`src/rtl/pe_net_feeder_pkg.sv`:
```
// rtl/pe_net_feeder_pkg.sv - shared sizes, FSM encoding and width helper for the PE array feeder
package pe_net_feeder_pkg;

  localparam int ROW_SIZE = 8;
  localparam int N        = 4;
  localparam int M        = 4;
  localparam int CL_IN    = 4;
  localparam int CL1      = 2;
  localparam int LINES    = 16;
  localparam int KW       = 9;

  // ceil(log2(v)), but never below one bit so a count of 1 still gets a counter
  function automatic int clog2_min1(input int v);
    int r;
    r = 0;
    for (int i = 0; i < 31; i++) begin
      if ((1 << i) < v) r = i + 1;
    end
    return (r < 1) ? 1 : r;
  endfunction

  localparam int KW_W   = clog2_min1(KW);
  localparam int LANE_W = clog2_min1(ROW_SIZE);
  localparam int COL_W  = clog2_min1(LINES);

  typedef enum logic [2:0] {
    ST_IDLE,
    ST_WCONF,
    ST_CCONF,
    ST_STREAM,
    ST_DONE
  } state_t;

endpackage

```
`src/rtl/pe_net_feeder_if.sv`:
```
// rtl/pe_net_feeder_if.sv - handshake, config and array-side bus of the PE array feeder
interface pe_net_feeder_if;
  import pe_net_feeder_pkg::*;

  logic                      start;
  logic                      busy;
  logic                      done;
  logic                      w_valid;
  logic                      w_ready;
  logic [ROW_SIZE*M-1:0]     w_data;
  logic [ROW_SIZE*CL_IN-1:0] cfg_d_ch;
  logic [ROW_SIZE*CL_IN-1:0] cfg_bp_ch;
  logic [ROW_SIZE*CL1-1:0]   cfg_bp_src;
  logic                      pix_valid;
  logic                      pix_ready;
  logic [N-1:0]              pix_data;
  logic                      w_conf;
  logic [ROW_SIZE*M-1:0]     w_in;
  logic                      cntl_conf;
  logic [ROW_SIZE*CL_IN-1:0] d_ch_in;
  logic [ROW_SIZE*CL_IN-1:0] bp_ch_in;
  logic [ROW_SIZE*CL1-1:0]   bp_src_in;
  logic [ROW_SIZE*N-1:0]     d_in;
  logic [ROW_SIZE-1:0]       en_in;

  modport master (
    output start, w_valid, w_data, cfg_d_ch, cfg_bp_ch, cfg_bp_src, pix_valid, pix_data,
    input  busy, done, w_ready, pix_ready, w_conf, w_in, cntl_conf,
           d_ch_in, bp_ch_in, bp_src_in, d_in, en_in
  );

  modport slave (
    input  start, w_valid, w_data, cfg_d_ch, cfg_bp_ch, cfg_bp_src, pix_valid, pix_data,
    output busy, done, w_ready, pix_ready, w_conf, w_in, cntl_conf,
           d_ch_in, bp_ch_in, bp_src_in, d_in, en_in
  );

endinterface

```
`src/rtl/pe_net_col_packer.sv`:
```
// rtl/pe_net_col_packer.sv - gathers ROW_SIZE raster pixels into one registered column beat
module pe_net_col_packer
  import pe_net_feeder_pkg::*;
(
  input  logic                  i_clk,
  input  logic                  i_rst,
  input  logic                  i_clr,
  input  logic                  i_accept,
  input  logic [N-1:0]          i_pix,
  output logic                  o_col_last,
  output logic [ROW_SIZE*N-1:0] o_d_in,
  output logic [ROW_SIZE-1:0]   o_en_in
);

  logic [LANE_W-1:0]     r_lane;
  logic [ROW_SIZE*N-1:0] r_stage;
  logic [ROW_SIZE*N-1:0] r_d_in;
  logic [ROW_SIZE-1:0]   r_en_in;
  logic                  w_last_lane;
  logic [ROW_SIZE*N-1:0] w_col;

  assign w_last_lane = (r_lane == LANE_W'(ROW_SIZE - 1));
  assign o_col_last  = i_accept && w_last_lane;
  assign o_d_in      = r_d_in;
  assign o_en_in     = r_en_in;

  // the pixel closing a column bypasses the staging register
  always_comb begin
    w_col = r_stage;
    w_col[(ROW_SIZE-1)*N +: N] = i_pix;
  end

  always_ff @(posedge i_clk) begin
    if (i_rst) begin
      r_lane  <= '0;
      r_stage <= '0;
      r_d_in  <= '0;
      r_en_in <= '0;
    end else begin
      r_en_in <= '0;
      if (i_clr) begin
        r_lane <= '0;
      end else if (i_accept) begin
        r_stage[int'(r_lane)*N +: N] <= i_pix;
        if (w_last_lane) begin
          r_lane  <= '0;
          r_d_in  <= w_col;
          r_en_in <= '1;
        end else begin
          r_lane <= r_lane + LANE_W'(1);
        end
      end
    end
  end

endmodule

```
`src/rtl/pe_net_feeder.sv`:
```
// rtl/pe_net_feeder.sv - sequences weight load, control load and one pixel frame into the PE array
module pe_net_feeder
  import pe_net_feeder_pkg::*;
(
  input logic       i_clk,
  input logic       i_rst,
  pe_net_feeder_if.slave bus
);

  state_t                    r_state;
  state_t                    w_next;
  logic [KW_W-1:0]           r_wcnt;
  logic [COL_W-1:0]          r_col;
  logic                      r_busy;
  logic                      r_done;
  logic                      r_w_ready;
  logic                      r_pix_ready;
  logic                      r_w_conf;
  logic [ROW_SIZE*M-1:0]     r_w_in;
  logic                      r_cntl_conf;
  logic [ROW_SIZE*CL_IN-1:0] r_cfg_d_ch;
  logic [ROW_SIZE*CL_IN-1:0] r_cfg_bp_ch;
  logic [ROW_SIZE*CL1-1:0]   r_cfg_bp_src;
  logic [ROW_SIZE*CL_IN-1:0] r_d_ch_in;
  logic [ROW_SIZE*CL_IN-1:0] r_bp_ch_in;
  logic [ROW_SIZE*CL1-1:0]   r_bp_src_in;
  logic                      w_start;
  logic                      w_w_acc;
  logic                      w_w_last;
  logic                      w_p_acc;
  logic                      w_col_last;
  logic                      w_frame_last;

  assign w_start      = (r_state == ST_IDLE) && bus.start;
  assign w_w_acc      = bus.w_valid && r_w_ready;
  assign w_w_last     = w_w_acc && (r_wcnt == KW_W'(KW - 1));
  assign w_p_acc      = bus.pix_valid && r_pix_ready;
  assign w_frame_last = w_col_last && (r_col == COL_W'(LINES - 1));

  pe_net_col_packer u_packer (
    .i_clk      (i_clk),
    .i_rst      (i_rst),
    .i_clr      (w_start),
    .i_accept   (w_p_acc),
    .i_pix      (bus.pix_data),
    .o_col_last (w_col_last),
    .o_d_in     (bus.d_in),
    .o_en_in    (bus.en_in)
  );

  always_comb begin
    w_next = r_state;
    unique case (r_state)
      ST_IDLE:   if (bus.start) w_next = ST_WCONF;
      ST_WCONF:  if (w_w_last) w_next = ST_CCONF;
      ST_CCONF:  w_next = ST_STREAM;
      ST_STREAM: if (w_frame_last) w_next = ST_DONE;
      ST_DONE:   w_next = ST_IDLE;
      default:   w_next = ST_IDLE;
    endcase
  end

  // handshake readies lag state entry by one cycle and drop right after the final accept
  always_ff @(posedge i_clk) begin
    if (i_rst) begin
      r_state      <= ST_IDLE;
      r_wcnt       <= '0;
      r_col        <= '0;
      r_busy       <= 1'b0;
      r_done       <= 1'b0;
      r_w_ready    <= 1'b0;
      r_pix_ready  <= 1'b0;
      r_w_conf     <= 1'b0;
      r_w_in       <= '0;
      r_cntl_conf  <= 1'b0;
      r_cfg_d_ch   <= '0;
      r_cfg_bp_ch  <= '0;
      r_cfg_bp_src <= '0;
      r_d_ch_in    <= '0;
      r_bp_ch_in   <= '0;
      r_bp_src_in  <= '0;
    end else begin
      r_state     <= w_next;
      r_busy      <= (w_next != ST_IDLE);
      r_done      <= (r_state == ST_DONE);
      r_w_ready   <= (r_state == ST_WCONF) && !w_w_last;
      r_pix_ready <= (r_state == ST_STREAM) && !w_frame_last;
      r_w_conf    <= w_w_acc;
      r_cntl_conf <= (r_state == ST_CCONF);
      if (w_start) begin
        r_cfg_d_ch   <= bus.cfg_d_ch;
        r_cfg_bp_ch  <= bus.cfg_bp_ch;
        r_cfg_bp_src <= bus.cfg_bp_src;
        r_wcnt       <= '0;
        r_col        <= '0;
      end
      if (w_w_acc) begin
        r_w_in <= bus.w_data;
        r_wcnt <= r_wcnt + KW_W'(1);
      end
      if (r_state == ST_CCONF) begin
        r_d_ch_in   <= r_cfg_d_ch;
        r_bp_ch_in  <= r_cfg_bp_ch;
        r_bp_src_in <= r_cfg_bp_src;
      end
      if (w_col_last) r_col <= r_col + COL_W'(1);
    end
  end

  assign bus.busy      = r_busy;
  assign bus.done      = r_done;
  assign bus.w_ready   = r_w_ready;
  assign bus.pix_ready = r_pix_ready;
  assign bus.w_conf    = r_w_conf;
  assign bus.w_in      = r_w_in;
  assign bus.cntl_conf = r_cntl_conf;
  assign bus.d_ch_in   = r_d_ch_in;
  assign bus.bp_ch_in  = r_bp_ch_in;
  assign bus.bp_src_in = r_bp_src_in;

endmodule

```
`src/flat_wrapper.sv`:
```
// flat-port wrapper written by rule: the top's interface ports become plain ports
module pe_net_feeder_flat import pe_net_feeder_pkg::*;
  (i_clk, i_rst, bus_start, bus_w_valid, bus_w_data, bus_cfg_d_ch, bus_cfg_bp_ch, bus_cfg_bp_src, bus_pix_valid, bus_pix_data, bus_busy, bus_done, bus_w_ready, bus_pix_ready, bus_w_conf, bus_w_in, bus_cntl_conf, bus_d_ch_in, bus_bp_ch_in, bus_bp_src_in, bus_d_in, bus_en_in);
  pe_net_feeder_if bus_i ();
  input logic i_clk;
  input logic i_rst;
  input wire logic [$bits(bus_i.start)-1:0] bus_start;
  input wire logic [$bits(bus_i.w_valid)-1:0] bus_w_valid;
  input wire logic [$bits(bus_i.w_data)-1:0] bus_w_data;
  input wire logic [$bits(bus_i.cfg_d_ch)-1:0] bus_cfg_d_ch;
  input wire logic [$bits(bus_i.cfg_bp_ch)-1:0] bus_cfg_bp_ch;
  input wire logic [$bits(bus_i.cfg_bp_src)-1:0] bus_cfg_bp_src;
  input wire logic [$bits(bus_i.pix_valid)-1:0] bus_pix_valid;
  input wire logic [$bits(bus_i.pix_data)-1:0] bus_pix_data;
  output wire logic [$bits(bus_i.busy)-1:0] bus_busy;
  output wire logic [$bits(bus_i.done)-1:0] bus_done;
  output wire logic [$bits(bus_i.w_ready)-1:0] bus_w_ready;
  output wire logic [$bits(bus_i.pix_ready)-1:0] bus_pix_ready;
  output wire logic [$bits(bus_i.w_conf)-1:0] bus_w_conf;
  output wire logic [$bits(bus_i.w_in)-1:0] bus_w_in;
  output wire logic [$bits(bus_i.cntl_conf)-1:0] bus_cntl_conf;
  output wire logic [$bits(bus_i.d_ch_in)-1:0] bus_d_ch_in;
  output wire logic [$bits(bus_i.bp_ch_in)-1:0] bus_bp_ch_in;
  output wire logic [$bits(bus_i.bp_src_in)-1:0] bus_bp_src_in;
  output wire logic [$bits(bus_i.d_in)-1:0] bus_d_in;
  output wire logic [$bits(bus_i.en_in)-1:0] bus_en_in;
  assign bus_i.start = bus_start;
  assign bus_i.w_valid = bus_w_valid;
  assign bus_i.w_data = bus_w_data;
  assign bus_i.cfg_d_ch = bus_cfg_d_ch;
  assign bus_i.cfg_bp_ch = bus_cfg_bp_ch;
  assign bus_i.cfg_bp_src = bus_cfg_bp_src;
  assign bus_i.pix_valid = bus_pix_valid;
  assign bus_i.pix_data = bus_pix_data;
  assign bus_busy = bus_i.busy;
  assign bus_done = bus_i.done;
  assign bus_w_ready = bus_i.w_ready;
  assign bus_pix_ready = bus_i.pix_ready;
  assign bus_w_conf = bus_i.w_conf;
  assign bus_w_in = bus_i.w_in;
  assign bus_cntl_conf = bus_i.cntl_conf;
  assign bus_d_ch_in = bus_i.d_ch_in;
  assign bus_bp_ch_in = bus_i.bp_ch_in;
  assign bus_bp_src_in = bus_i.bp_src_in;
  assign bus_d_in = bus_i.d_in;
  assign bus_en_in = bus_i.en_in;
  pe_net_feeder u_core (.i_clk(i_clk), .i_rst(i_rst), .bus(bus_i));
endmodule
```
`config.mk`:
```
export PLATFORM = ihp-sg13g2
export DESIGN_NAME = pe_net_feeder_flat
export DESIGN_NICKNAME = d
export VERILOG_FILES = /design/src/rtl/pe_net_feeder_pkg.sv /design/src/rtl/pe_net_feeder_if.sv /design/src/rtl/pe_net_col_packer.sv /design/src/rtl/pe_net_feeder.sv /design/src/flat_wrapper.sv
export SDC_FILE = /design/constraint.sdc
export NUM_CORES = 1
export LEC_CHECK = 0
export ABC_AREA = 1
export BUFFER_PORTS_ARGS = -buffer_cell sg13g2_buf_2
export CAP_MARGIN = 20
export CORE_ASPECT_RATIO = 1.75
export CORE_MARGIN = 22
export CORE_UTILIZATION = 58
export DETAILED_ROUTE_END_ITERATION = 8
export PLACE_DENSITY = 0.87
export SYNTH_ARGS = -nofsm -noshare
export SYNTH_HDL_FRONTEND = slang
export SYNTH_SLANG_ARGS = --single-unit
```
`constraint.sdc`:
```
create_clock -name i_clk -period 2.8 [get_ports i_clk]
set_input_delay 0.56 -clock i_clk [delete_from_list [all_inputs] [get_ports i_clk]]
set_output_delay 0.56 -clock i_clk [all_outputs]
set_load 0.005 [all_outputs]
```
==> impl_metrics.tcl, run 1 <==
set metrics [dict create \
    outcome "finished clean" \
    preCtsSetupSlack_ns 0.761 \
    first_pass_iters 4 \
    p_leak_nw 712 \
    finalSetupTns_ns 0 \
    grt_pass1_vias 9718 \
    cp_max_fo 8 \
    synthCells 1223 \
    crit_start "bus_start" \
    synth.most_common_cell "dfrbpq_1" \
    cts_buffers 44 \
    endpoint "u_core.r_cfg_d_ch[27]" \
    syn_avg_cell_area_um2 17.2 \
    seq_area_um2 13400 \
    multi_input_area_um2 5420 \
    hold_viol_final 0 \
    syn_area_um2 21000 \
    maxCapViolCount 0 \
    r2r-end "u_core.bus.d_ch_in[31]" \
    critical_path_class "input port to flop" \
    path_buf_inv 7 \
    skew_ns 0.00993 \
    fin_crit_ns 1.74 \
    worst_slack_ns 1.06 \
    routed_via_density 5.29 \
    drt-initial-drc-count 624 \
    grt_max_degree 9 \
    core_um2 35800 \
    relSlewSlack_pct 85.7 \
    finalPower_w 0.00929 \
    htreeDepth 3 \
    cts.path.max_buffers 3 \
    finish.utilization_pct 77.2 \
    hold_buffers 0 \
    cpPeakStageDelay_ns 0.23 \
    fmax_ghz 0.576 \
    cp_common_cell "buf_1" \
    worstPathRequired_ns 2.97 \
    cts_resized 0 \
    r2r_slack_ns 1.19 \
    path_clk_slew_ns 0.02 \
    n_antenna_cell 0 \
    grt-ovfl-total 0 \
    yosys.area.top_type_share_pct 63.6 \
    rsz0062_at_grt "no" \
    gp_congestion 0.588 \
    timing.rr.start "u_core.r_state[1]" \
    synth_top_area_cell "dfrbpq_1" \
    rows 66 \
    hpwl_um 34400 \
    synth.cells.most_frequent "dfrbpq_1, a21oi_1, inv_1" \
    yosys_warnings 1 \
    drtAntennaViolNets 0 \
    start_util_pct 58.7 \
    worst_hold_path_type "flop to flop" \
    layout-drive-gt1-share_pct 18.4 \
    setup_violations 0 \
    grt_usage_pct 10.4 \
    io_buffers 278 \
    maxSlewViolCount 0 \
    cts_tree "built" \
    crit_path_start_kind "input port" \
    vias 9820 \
    area_growth_pct 31.5 \
    ios 279 \
    dieArea_um2 55600 \
    worst-path-stages 11 \
    clock_latency_ns 0.30 \
    drt-total-wl_um 44000 \
    tap_cells 0 \
    dieWidth_um 188 \
    vdd_drop_max_uv 5730 \
    end_kind "flop" \
    powerDensity_nw_per_um2 336 \
    crit_family "buffers and inverters" \
    synthTopCellsByArea "dfrbpq_1, a21oi_1, o21ai_1" \
    synth.distinct_cells 20 \
    crit_chain "buf_2 > inv_1 > nor2_1 > nand2_1 > buf_1 > buf_1 > buf_1 > buf_1 > buf_1 > o21ai_1 > a21oi_1" \
    dieHeight_um 296 \
    antenna_found_initial 0 \
    slowest_stage "buf_1" \
    clock-sinks 273 \
    drv_fanout 0 \
    grt_pass1_wl_um 67300 \
    ff2ff_path_depth 9 \
    ys_ff_latch 273 \
    max_slew.worst_pin.slew_ns 0.358 \
    cts-root-buf "buf_8" \
    post-route-period-util_pct 62.0 \
    fill_cells 1419 \
    cts_setup_buffers 0 \
    synth-main-ff-cell "dfrbpq_1" \
    synth_seq_area_share_pct 63.6 \
    wl_per_cell_um 23.7 \
    crit_arrival_ns 1.90 \
    drc 0 \
    nets 1972 \
]
==> where the power goes <==
part	internal (W)	switching, W
logic	0.000120	0.000226
clock network	0.00235	0.00113
registers	0.00542	0.0000399
==> worst min path at each step <==
stage	start	endpoint	slack [ns]	cells past startpoint
final	u_core.bus.bp_ch_in[31]	u_core.bus.bp_ch_in[31]	0.28	2
after CTS	u_core.bus.w_in[15]	u_core.bus.w_in[15]	0.29	2
after global routing	u_core.u_packer.o_d_in[17]	u_core.u_packer.o_d_in[17]	0.30	2
after global placement	u_core.bus.w_in[29]	u_core.bus.w_in[29]	0.27	2
after floorplan	u_core.r_wcnt[3]	u_core.r_wcnt[3]	0.26	1
after detailed placement	u_core.u_packer.o_d_in[20]	u_core.u_packer.o_d_in[20]	0.28	2
==> tightest hold or removal path: cells and delay by family (launching register included) <==
family / cells / cell delay (ns)
AOI/OAI and AO/OA: 1 / 0.05
DFF: 1 / 0.17
buffers and inverters: 1 / 0.03
==> kinds of logic (layout without fill, tap and decap cells) <==
logic type	after synthesis	count (layout)	synth area share (%)
compound gates	502	502	21.7
buf+inv	344	705	10.6
flops	273	273	63.6
simple gates	102	102	4.06
other cells	1	273	0.0345
xor+xnor	1	1	0.0690
==> routing by layer <==
| metal | vias up | track usage (%) | wire length [um] |
|---|---|---|---|
| Metal1 | 5174 | - | - |
| Metal2 | 4410 | 28.5 | 24800 |
| Metal3 | 236 | 14.2 | 17300 |
| Metal4 | 0 | 0.581 | 1850 |
| Metal5 | - | 0 | 0 |
==> through the flow <==
| step | instances | instance area (um^2) | hold slack (ns) |
|---|---|---|---|
| floorplan | 1495 | 23000 | 0.264 |
| detailed placement | 1805 | 25600 | 0.277 |
| global route | 1856 | 27700 | 0.298 |
| finish | 1856 | 27700 | 0.283 |
| CTS | 1856 | 27700 | 0.285 |
| global placement | 1805 | 25600 | 0.274 |
==> placed cells by master (no fill, tap or decap) <==
master	Yosys	routed
dfrbpq_1	273	273
buf_1	43	121
xnor2_1	1	1
buf_16	0	41
o21ai_1	249	249
a21oi_1	253	253
tiehi	1	273
nor2_2	2	2
inv_1	251	252
nor4_1	1	1
nand2_2	4	4
and3_1	2	2
nand2_1	18	18
nand3_1	3	3
buf_8	4	9
nor2b_1	5	5
nor3_1	19	19
buf_2	40	282
nor2_1	45	45
nor3_2	3	3
==> state kept, by name (all words and copies together), names as in the netlist <==
| name | flops |
|---|---|
| u_core.r_wcnt | 4 |
| u_core.bus.w_in | 32 |
| u_core.bus.w_ready | 1 |
| u_core.bus.d_ch_in | 32 |
| u_core.r_state | 3 |
| u_core.bus.bp_src_in | 16 |
| u_core.r_col | 4 |
| u_core.r_cfg_d_ch | 32 |
| u_core.bus.busy | 1 |
| u_core.r_cfg_bp_ch | 32 |
| u_core.u_packer.r_stage | 28 |
| u_core.bus.pix_ready | 1 |
| u_core.bus.done | 1 |
| u_core.bus.cntl_conf | 1 |
| u_core.bus.bp_ch_in | 32 |
| u_core.u_packer.o_en_in | 1 |
| u_core.r_cfg_bp_src | 16 |
| u_core.bus.w_conf | 1 |
| u_core.u_packer.r_lane | 3 |
| u_core.u_packer.o_d_in | 32 |
==> area by class of cell <==
cell class                      instances  share of cell area (%)
Timing Repair Buffer                  403                    12.4
Inverter                              251                    4.94
Multi-Input combinational cell        605                    19.6
Clock inverter                          1                  0.0197
Clock buffer                           50                    7.49
Sequential cell                       273                    48.4
Tie cell                              273                    7.16
Note: power is estimated with default switching activity, not from simulation.
==> run 2: changes to the inputs <==
ABC_AREA = 0   (was 1)
CORE_UTILIZATION = 55   (was 58)
PLACE_DENSITY = 0.83   (was 0.87)
clock period = 1.6 ns   (was 2.8 ns; I/O delays follow)
==> impl_metrics.tcl, run 2 <==
set metrics [dict create \
    clock_latency_ns 0.30 \
    cts_setup_buffers 0 \
    outcome "finished clean" \
    start_util_pct 55.5 \
    maxCapViolCount 0 \
    ff2ff_path_depth 7 \
    synthTopCellsByArea "dfrbpq_1, nand2_1, a21oi_1" \
    fin_crit_ns 1.45 \
    cts.path.max_buffers 3 \
    hold_buffers 0 \
    synth_top_area_cell "dfrbpq_1" \
    layout_commonest_cell "nand2_1" \
    area_growth_pct 31.6 \
    grt.metal4_usage_pct 0.0371 \
    grt_pass1_vias 9991 \
    drc 0 \
    yosys.area.top_type_share_pct 61.7 \
    first_pass_iters 5 \
    tap_cells 0 \
    core_um2 39100 \
    gr-usage-metal3_pct 14.3 \
    grt_max_degree 9 \
    htreeDepth 3 \
    synth.distinct_cells 28 \
    synthCells 1214 \
    cp_max_fo 8 \
    rsz0062_at_grt "no" \
    dieHeight_um 307 \
    finalSetupTns_ns 0 \
    antenna_found_initial 0 \
    skew_ns 0.00940 \
    powerDensity_nw_per_um2 567 \
    hpwl_um 37200 \
    ios 279 \
    crit_start "u_core.r_state[0]" \
    path_clk_slew_ns 0.03 \
    grt_pass1_wl_um 70000 \
    synth.cells.most_frequent "nand2_1, dfrbpq_1, a21oi_1" \
    nets 1980 \
    timing.rr.start "u_core.r_state[0]" \
    synth-main-ff-cell "dfrbpq_1" \
    cts-root-buf "buf_8" \
    finalPower_w 0.0162 \
    layout-drive-gt1-share_pct 19.9 \
    hold_depth 3 \
    fmax_ghz 0.691 \
    hold_viol_final 0 \
    routed_via_density 5.29 \
    yosys_warnings 1 \
    p_leak_nw 846 \
    rows 69 \
    hp-start "bus_w_data[8]" \
    post-route-period-util_pct 90.5 \
    drt-total-wl_um 46500 \
    cts_buffers 44 \
    clock-sinks 273 \
    syn_avg_cell_area_um2 17.9 \
    synth.most_common_cell "nand2_1" \
    dieArea_um2 59500 \
    wl_per_cell_um 24.9 \
    vdd_drop_max_uv 24100 \
    cts_tree "built" \
    ys_ff_latch 273 \
    clockPowerShare_pct 37.9 \
    seqPwrFrac_pct 58.5 \
    synth_seq_area_share_pct 61.7 \
    dieWidth_um 194 \
    vias 9855 \
    drv_fanout 0 \
    p_switching_w 0.00241 \
    end_kind "flop" \
    sw_frac_of_total_pct 14.9 \
    crit_arrival_ns 1.62 \
    use_metal2_pct 28.0 \
    setup_violations 0 \
    final_cell_mix "nand2_1, buf_2, dfrbpq_1, tiehi, a21oi_1" \
    drtAntennaViolNets 0 \
    worst_hold_path_type "input port to flop" \
    crit_path_start_kind "flop" \
    critical_path_class "flop to flop" \
    combPwrFrac_pct 3.6 \
    n_antenna_cell 0 \
    worstPathRequired_ns 1.77 \
    intPower_w 0.0137 \
    io_buffers 278 \
    drt-initial-drc-count 649 \
    relSlewSlack_pct 81.7 \
    grt_usage_pct 10.2 \
    grt_most_used_layer "Metal2" \
    max_slew.worst_pin.slew_ns 0.458 \
    grt-ovfl-total 0 \
    maxSlewViolCount 0 \
    gp_congestion 0.582 \
    syn_area_um2 21700 \
]
[run 2: cell type report]
cell class,instances,area (um^2)
flip-flops and latches,273,13400
fillers,1702,10500
multi-input cells,822,7100
repair buffers,441,3970
clock buffers,50,2070
tie cells,273,1980
inverters,4,21.8
clock inverters,1,5.44
[run 2: critical path, stage by stage, from the launching register on]
cell and delay (ns):
dfrbpq_1 0.21, nor2_1 0.13, and2_1 0.21, buf_8 0.12, buf_1 0.19, buf_1 0.23, o21ai_1 0.12, a21oi_1 0.10
[run 2: worst paths after layout]
check / slack, ns / end
setup reg to reg: 0.15 / u_core.u_packer.o_d_in[30]
hold / removal: 0.19 / u_core.bus.w_in[8]
hold reg to reg: 0.29 / u_core.bus.d_ch_in[12]
setup / recovery: 0.15 / u_core.u_packer.o_d_in[30]
[run 2: kinds of logic (layout without fill, tap and decap cells)]
family	after synthesis	in the layout	synth area share, %
buffers and inverters	118	496	5.54
DFF	273	273	61.7
other	1	273	0.0335
and+or+nand+nor	516	516	18.6
muxes	28	28	2.34
AOI/OAI and AO/OA	275	275	11.5
xor gates and xnor gates	3	3	0.201
[run 2: power by group through the flow]
| stage | registers (W) | clock network (W) | logic [W] |
|---|---|---|---|
| 2_1_floorplan | 0.00951 | 0 | 0.000298 |
| 3_3_place_gp | 0.00952 | 0 | 0.000546 |
| 3_5_place_dp | 0.00953 | 0 | 0.000562 |
| 4_1_cts | 0.00945 | 0.00618 | 0.000566 |
| 5_1_grt | 0.00946 | 0.00641 | 0.000649 |
| 6_report | 0.00945 | 0.00613 | 0.000580 |
[run 2: per-stage QoR]
| stage | hold slack [ns] | cell area (um^2) | worst slack [ns] | instances | util (%) |
|---|---|---|---|---|---|
| floorplan | 0.260 | 23600 | 0.453 | 1486 | - |
| global placement | 0.274 | 26400 | 0.189 | 1811 | 67.6 |
| detailed placement | 0.282 | 26400 | 0.0213 | 1813 | 67.7 |
| CTS | 0.164 | 28500 | 0.0367 | 1864 | 73.0 |
| global route | 0.143 | 28500 | 0.0108 | 1864 | 73.0 |
| finish | 0.189 | 28500 | 0.153 | 1864 | 73.0 |
[run 2: what timing repair did]
action | in CTS | in global routing
setup endpoints to repair | 0 | 1
hold endpoints to repair | 0 | 0
gates resized for setup | 0 | 1
[run 2: per-layer routing]
layer	routed length, um	part of all wire, %
Metal2	26400	57
Metal3	18700	40
Metal4	1370	2.9
Metal5	0	0
==> run 3: changes to the inputs <==
BUFFER_PORTS_ARGS = -buffer_cell sg13g2_buf_4   (was -buffer_cell sg13g2_buf_2)
==> impl_metrics.tcl, run 3 (synthesized netlist as in run 2, its figures left out) <==
set metrics [dict create \
    post-route-period-util_pct 82.3 \
    ios 279 \
    nets 1969 \
    core_um2 39100 \
    start_util_pct 55.5 \
    seq_area_um2 13400 \
    vias 9720 \
    grt_pass1_wl_um 71300 \
    maxSlewViolCount 0 \
    outcome "finished clean" \
    powerDensity_nw_per_um2 543 \
    worst_hold_path_type "input port to flop" \
    n_antenna_cell 0 \
    drc 0 \
    grt_pass1_vias 10000 \
    finalPower_w 0.0162 \
    hp-start "bus_w_data[5]" \
    drt-initial-drc-count 488 \
    grt_max_degree 9 \
    ff2ff_path_depth 6 \
    final_cell_mix "nand2_1, buf_4, dfrbpq_1, tiehi, a21oi_1" \
    hold_depth 3 \
    worstPathRequired_ns 1.77 \
    cts.path.max_buffers 3 \
    crit_path_start_kind "flop" \
    dp_cells 1802 \
    dieWidth_um 194 \
    drtAntennaViolNets 0 \
    io_buffers 278 \
    finish.utilization_pct 76.4 \
    clock-sinks 273 \
    routed_via_density 5.25 \
    skew_ns 0.00681 \
    maxCapViolCount 0 \
    path_clk_slew_ns 0.03 \
    cts_resized 0 \
    cts_buffers 44 \
    end_kind "flop" \
    rows 69 \
    gp_congestion 0.581 \
    p_leak_nw 806 \
    drv_fanout 0 \
    dieHeight_um 307 \
    multi_input_area_um2 7090 \
    tap_cells 0 \
    grt_usage_pct 10.5 \
    area_growth_pct 37.7 \
    worst_slack_ns 0.284 \
    timing.rr.start "u_core.r_state[0]" \
    hold_buffers 0 \
    fmax_ghz 0.760 \
    layout-drive-gt1-share_pct 19.3 \
    antenna_found_initial 0 \
    setup_violations 0 \
    rsz0062_at_grt "no" \
    cp_max_fo 8 \
    fill_cells 1594 \
    first_pass_iters 4 \
    cts-root-buf "buf_8" \
    htreeDepth 3 \
    fin_crit_ns 1.32 \
    dieArea_um2 59500 \
    grt-ovfl-total 0 \
    hpwl_um 37500 \
    crit_start "u_core.r_state[0]" \
    cts_tree "built" \
    finalSetupTns_ns 0 \
    vdd_drop_max_uv 13700 \
    drt-total-wl_um 46900 \
    critical_path_class "flop to flop" \
    r2r_slack_ns 0.28 \
    crit_arrival_ns 1.48 \
    hold_viol_final 0 \
    max_slew.worst_pin.slew_ns 0.458 \
    finalNonFillerCells 1853 \
    relSlewSlack_pct 81.7 \
    clock_latency_ns 0.30 \
    wl_per_cell_um 25.3 \
    preCtsSetupSlack_ns 0.141 \
    layout_commonest_cell "nand2_1" \
    cts_setup_buffers 0 \
]
run 3: worst paths after layout:
check                               endpoint
setup reg to reg  u_core.u_packer.o_d_in[20]
hold / removal            u_core.bus.w_in[5]
setup / recovery  u_core.u_packer.o_d_in[20]
hold reg to reg       u_core.bus.d_ch_in[15]
run 3: power breakdown:
part / switching (W) / internal [W]
Combinational: 0.000353 / 0.000270
Sequential: 0.0000450 / 0.00941
Clock: 0.00200 / 0.00412
Total: 0.00240 / 0.0138
run 3: layout make-up:
type,count,area share (%)
clock buffers,50,6.94
clock inverters,1,0.0182
inverters,4,0.0730
multi-input cells,822,23.8
flip-flops and latches,273,44.8
tie cells,273,6.64
repair buffers,430,17.8
run 3: metrics by stage:
stage / hold WS (ns) / cell area (um^2)
6_report: 0.186 / 29800
3_3_place_gp: 0.274 / 27800
5_1_grt: 0.146 / 29800
4_1_cts: 0.154 / 29800
3_5_place_dp: 0.282 / 27800
2_1_floorplan: 0.260 / 23600
run 3: layer usage:
| metal | share of wire [%] | vias up | track usage, % | wire length [um] |
|---|---|---|---|---|
| Metal1 | - | 5237 | - | - |
| Metal4 | 2.4 | 0 | 0.0669 | 1120 |
| Metal2 | 57 | 4321 | 28.8 | 26800 |
| Metal5 | 0 | - | 0 | 0 |
| Metal3 | 40 | 162 | 14.5 | 18900 |
run 3: worst max-delay path, cell delays in order (launching register included):
cell and delay, ns:
dfrbpq_1 0.22, nor2_1 0.13, and2_1 0.22, buf_2 0.19
buf_1 0.21, o21ai_1 0.12, a21oi_1 0.09
